File: src/rtl/vga_pkg.sv
// ============================================================================
// vga_pkg : shared constants, palette and direction type for vga_box_pic
// Revision: 1.0
// ============================================================================
`default_nettype none

package vga_pkg;

  localparam int          H_ACT    = 640;
  localparam int          V_ACT    = 480;
  localparam logic [9:0]  PIC_IDLE = 10'h3FF;
  localparam int          RGB_W    = 12;

  localparam logic [RGB_W-1:0] PALETTE [0:7] = '{
    12'hF00, 12'h0F0, 12'h00F, 12'hFF0,
    12'h0FF, 12'hF0F, 12'hFFF, 12'hF80
  };

  typedef enum logic {FWD = 1'b0, REV = 1'b1} dir_e;

  function automatic logic [RGB_W-1:0] palette_rgb(input logic [2:0] idx);
    return PALETTE[idx];
  endfunction

endpackage

`default_nettype wire

File: src/rtl/vga_box_motion.sv
// ============================================================================
// vga_box_motion : one-axis bouncing position with clamp-and-flip at 0 / LIM
// Revision: 1.0
// ============================================================================
`default_nettype none

module vga_box_motion
  import vga_pkg::*;
#(
  parameter int LIM   = 576,
  parameter int SPEED = 4
) (
  input  logic       vga_clk,
  input  logic       rst_n,
  input  logic       step,
  output logic [9:0] pos,
  output logic       bounce
);

  localparam logic [10:0] LIM_W = 11'(LIM);
  localparam logic [10:0] SPD_W = 11'(SPEED);

  dir_e        dir;
  dir_e        dir_nxt;
  logic [9:0]  pos_nxt;
  logic [10:0] fwd_sum;

  assign fwd_sum = {1'b0, pos} + SPD_W;

  always_ff @(posedge vga_clk or negedge rst_n) begin
    if (!rst_n) begin
      pos <= '0;
      dir <= FWD;
    end else begin
      pos <= pos_nxt;
      dir <= dir_nxt;
    end
  end

  // Landing exactly on an end stop is not a bounce; the flip waits for the next step.
  always_comb begin
    pos_nxt = pos;
    dir_nxt = dir;
    bounce  = 1'b0;
    if (step) begin
      case (dir)
        FWD: begin
          if (fwd_sum > LIM_W) begin
            pos_nxt = LIM_W[9:0];
            dir_nxt = REV;
            bounce  = 1'b1;
          end else begin
            pos_nxt = fwd_sum[9:0];
          end
        end
        REV: begin
          if ({1'b0, pos} < SPD_W) begin
            pos_nxt = '0;
            dir_nxt = FWD;
            bounce  = 1'b1;
          end else begin
            pos_nxt = pos - SPD_W[9:0];
          end
        end
        default: begin
          pos_nxt = pos;
          dir_nxt = FWD;
        end
      endcase
    end
  end

endmodule

`default_nettype wire

File: src/rtl/vga_box_pic.sv
// ============================================================================
// vga_box_pic : bouncing coloured box picture source, 1-cycle registered RGB
// Optional build macro VGA_BOX_BORDER_EN adds a 2-pixel white screen border.
// Revision: 1.0
// ============================================================================
`default_nettype none

module vga_box_pic
  import vga_pkg::*;
#(
  parameter int               BOX_SIZE = 64,
  parameter int               SPEED    = 4,
  parameter logic [RGB_W-1:0] BG_COLOR = 12'h000
) (
  input  logic             vga_clk,
  input  logic             rst_n,
  input  logic             move_en,
  input  logic [9:0]       pic_x,
  input  logic [9:0]       pic_y,
  output logic [RGB_W-1:0] pic_data
);

  localparam logic [10:0] BOX_W = 11'(BOX_SIZE);

  logic             frame_tick;
  logic             step;
  logic [9:0]       box_x;
  logic [9:0]       box_y;
  logic             bounce_x;
  logic             bounce_y;
  logic [2:0]       col_idx;
  logic             active;
  logic             in_box;
  logic             border;
  logic [RGB_W-1:0] pix_nxt;

  assign frame_tick = (pic_x == 10'(H_ACT - 1)) && (pic_y == 10'(V_ACT - 1));
  assign step       = frame_tick && move_en;

  vga_box_motion #(.LIM(H_ACT - BOX_SIZE), .SPEED(SPEED)) u_motion_x (
    .vga_clk (vga_clk),
    .rst_n   (rst_n),
    .step    (step),
    .pos     (box_x),
    .bounce  (bounce_x)
  );

  vga_box_motion #(.LIM(V_ACT - BOX_SIZE), .SPEED(SPEED)) u_motion_y (
    .vga_clk (vga_clk),
    .rst_n   (rst_n),
    .step    (step),
    .pos     (box_y),
    .bounce  (bounce_y)
  );

  // A corner hit raises both bounces in the same cycle but advances the colour once.
  always_ff @(posedge vga_clk or negedge rst_n) begin
    if (!rst_n) begin
      col_idx <= '0;
    end else if (step && (bounce_x || bounce_y)) begin
      col_idx <= col_idx + 3'd1;
    end
  end

  assign active = (pic_x != PIC_IDLE) && (pic_y != PIC_IDLE) &&
                  (pic_x < 10'(H_ACT)) && (pic_y < 10'(V_ACT));

  assign in_box = ({1'b0, pic_x} >= {1'b0, box_x}) &&
                  ({1'b0, pic_x} <  ({1'b0, box_x} + BOX_W)) &&
                  ({1'b0, pic_y} >= {1'b0, box_y}) &&
                  ({1'b0, pic_y} <  ({1'b0, box_y} + BOX_W));

`ifdef VGA_BOX_BORDER_EN
  assign border = (pic_x < 10'd2) || (pic_x >= 10'(H_ACT - 2)) ||
                  (pic_y < 10'd2) || (pic_y >= 10'(V_ACT - 2));
`else
  assign border = 1'b0;
`endif

  always_comb begin
    pix_nxt = BG_COLOR;
    if (!active) begin
      pix_nxt = '0;
    end else if (border) begin
      pix_nxt = 12'hFFF;
    end else if (in_box) begin
      pix_nxt = palette_rgb(col_idx);
    end
  end

  always_ff @(posedge vga_clk or negedge rst_n) begin
    if (!rst_n) begin
      pic_data <= '0;
    end else begin
      pic_data <= pix_nxt;
    end
  end

endmodule

`default_nettype wire
File: config.mk
export PLATFORM = asap7
export DESIGN_NAME = vga_box_pic
export DESIGN_NICKNAME = d
export VERILOG_FILES = /design/src/rtl/vga_pkg.sv /design/src/rtl/vga_box_motion.sv /design/src/rtl/vga_box_pic.sv
export SDC_FILE = /design/constraint.sdc
export NUM_CORES = 1
export LEC_CHECK = 0
export ABC_AREA = 0
export BUFFER_PORTS_ARGS = -buffer_cell BUFx3_ASAP7_75t_R
export CORE_MARGIN = 1
export CORE_UTILIZATION = 45
export CORNER = WC
export DETAILED_ROUTE_END_ITERATION = 8
export PLACE_DENSITY = 0.66
export SLEW_MARGIN = 10
export SYNTH_ARGS = -nofsm -noshare
export SYNTH_HDL_FRONTEND = slang
export SYNTH_SLANG_ARGS = --single-unit
export TNS_END_PERCENT = 50
File: constraint.sdc
# times in ps, capacitances in fF
create_clock -name vga_clk -period 489 [get_ports vga_clk]
set_input_delay 24.45 -clock vga_clk [delete_from_list [all_inputs] [get_ports vga_clk]]
set_output_delay 24.45 -clock vga_clk [all_outputs]
set_load 0.5 [all_outputs]
==> reports/results.ini <==
[synthesis]
synthCells = 290
yosysUniqueCellTypes = 43
yosysMostFrequentCell = INVx1
ys.flop_type = DFFASRHQNx1
ys_async_sr_fraction = 1.000
synth_seq_area_share = 0.2642
netlist_area_um2 = 35.87
synth_top_area_cell = DFFASRHQNx1
synth.avg_cell_area_um2 = 0.1237
synth_top_area_share = 0.2642
synth_seq_cells = 25
ys_warn_count = 1
synth_commonest_cells = INVx1, AO21x1, DFFASRHQNx1, AND3x1
ys_top_cells_by_area = DFFASRHQNx1, AO21x1, AND3x1

[worst_setup_path]
crit_fanout = 7
cp-start-kind = flip-flop
crit_path_max_incr_delay_ps = 122
crit_type = reg -> reg
path_cells = AND5x2, AND2x2, AOI21x1, OAI22x1, AND4x1, XNOR2x1
crit_path_end_kind = flip-flop
path_delay_family = simple AND/OR/NAND/NOR gates
cp.buffers_inverters = 0
worstPathArrival_ps = 506
worst-endpoint-required_ps = 539
crit_slowest_cell = DFFASRHQNx1
reg2reg_slack_ps = 34

[sta]
finalMaxSlewViolations = 0
finalSetupViolations = 0
fmaxAchievable_mhz = 2198
relSlewSlack = 0.4561
hold_viol = 0
setup_ws_ps = 33.96
timing.final.crit_period_ps = 455.0
rsz0062_at_grt = no
period_share = 0.9306
clock-skew-final_ps = 9.648
tightest_slew_ps = 174.0
holdWs_ps = 5.361
setup_tns_ps = 0

[global_route]
top_usage_layer = M2
grt_max_degree = 26
overflow = 0
grt_util_all_layers = 0.08054
grtUsagem4 = 0.01130
m3_usage = 0.1590
m2_usage = 0.2001
grt_pass1_vias = 2646
grt_pass1_wl_mm = 1.272

[drt]
via_count = 3063
routed_wl_um = 792
route.detailed.drc = 0
drt_iter0_markers = 106
drt-pass1-iter-count = 4
routed_via_density = 7.453
ant_nets = 0
wire_per_inst_um = 1.927

[place]
dpl-instance-area_um2 = 40.85
place_ws_ps = 47.22
place_congestion = 0.5416
place_hpwl_um = 606.4
place.port_buffers = 34

[cts]
clk_latency_ps = 81
htreeDepth = 1
post_cts_resize_count = 0
cts_buffers = 3
clock_sinks = 25
cts_tree = built
cts-root-buf = BUFx2
clk_path_buf_depth = 2
clkTransAtPathRegs_ps = 81

[die]
dieArea_um2 = 119.4
initial_core_util = 0.4688
core-area_um2 = 76.52
rows = 32
die_h_um = 10.93
die_w_um = 10.93
io_pins = 35

[flow_run]
maxCapViolCount = 0

[cells_and_area]
area_delta_synth_final_pct = 15.16
n_antenna_cell = 0
layout-drive-gt1-share = 0.3804
layout.nets = 371
regArea_um2 = 9.477
fillCellCount = 447
multiInputGateArea_um2 = 22.61
design_area_um2 = 41.31

[power_and_ir_drop]
power-per-cell-area_nw_per_um2 = 1709
ir_worst_vdd_mv = 0.8385
p_leak_uw = 0.5276

[run_status]
status = finished clean

[min_path]
hp-class = in -> async

-- cell usage in the layout (no fill, tap or decap), drive strengths merged --
master,Yosys,final
AND2,15,15
AND3,21,21
AND4,11,11
AND5,7,7
AO21,27,27
AO211,1,1
AO22,4,4
AO221,7,7
AO222,1,1
AO31,1,1
AO32,9,9
AOI21,8,8
AOI211,1,1
BUF,28,60
DFFASRHQN,25,25
INV,28,29
MAJ,3,3
NAND2,10,10
NAND3,2,2
NOR2,10,10
NOR3,1,1
OA21,12,12
OA211,11,11
OA22,2,2
OA222,1,1
OAI21,10,10
OAI22,2,2
OR2,8,8
OR3,14,14
OR4,2,2
TIEHI,1,25
XNOR2,4,4
XOR2,3,3
-- what timing repair did --
| item | in CTS | in global routing |
|---|---|---|
| endpoints found under the hold margin | 25 | 0 |
| hold buffers | 2 | 0 |
| setup buffers | 0 | 0 |
-- state kept, by name (all words and copies together), names as in the netlist --
signal          cells
u_motion_y.dir      1
u_motion_x.dir      1
u_motion_x.pos      8
u_motion_y.pos      8
col_idx             3
pic_data            4
-- logic make-up (layout without fill, tap and decap cells) --
logic type	after synthesis	in the layout	synth area share
AOI/OAI and AO/OA	97	97	0.3118
and+or+nand+nor	101	101	0.2756
adders and majority gates	3	3	0.01098
xor gates and xnor gates	7	7	0.03211
other	1	25	0.001220
DFF	25	25	0.2642
buffers and inverters	56	89	0.1041
-- where the power goes --
part	internal [uW]	switching, uW	total, uW
clock	5.97	16.9	22.9
sequential	34.9	0.000956	35.0
combinational	5.76	6.52	12.7
total	46.7	23.4	70.6
-- path summary, 6_finish.rpt --
check,start,to,cells past startpoint
max,u_motion_y.pos[2]$_DFFE_PN0P_,col_idx[2]$_DFFE_PN0P_,6
min,rst_n,u_motion_y.pos[3]$_DFFE_PN0P_,3
max reg2reg,u_motion_y.pos[2]$_DFFE_PN0P_,col_idx[2]$_DFFE_PN0P_,6
min reg2reg,col_idx[1]$_DFFE_PN0P_,col_idx[1]$_DFFE_PN0P_,1
max in group asynchronous,rst_n,col_idx[2]$_DFFE_PN0P_,3
min in group vga_clk,pic_x[7],pic_data[6]$_DFF_PN0_,4
-- worst reg2reg max path, stage by stage, from the launching register on --
cell and delay [ps]:
DFFASRHQNx1 122, AND5x2 80, AND2x2 41, AOI21x1 39, OAI22x1 48, AND4x1 60, XNOR2x1 35
-- stage by stage --
step / cells / power [uW] / util
final: 411 / 70.60 / 0.5398
after global routing: 411 / 72.60 / 0.5398
after CTS: 411 / 70.48 / 0.5398
after detailed placement: 405 / 48.54 / 0.5339
after global placement: 405 / 48.53 / 0.5339
after floorplan: 314 / 42.07 / -
-- routing by layer --
metal	up-vias	wire length (um)
M7	-	0
M6	0	0
M5	0	17
M4	16	65
M3	190	389
M2	1714	320
M1	1143	-
-- cell type report --
type | instances | share of cell area
sequential | 25 | 0.2294
timing repair buffer | 57 | 0.1144
clock buffer | 3 | 0.005295
clock inverter | 1 | 0.002118
tap | 64 | 0.04518
tie | 25 | 0.02647
multi-input combinational | 208 | 0.5475
inverter | 28 | 0.02965
(Power assumes the default switching activity.)
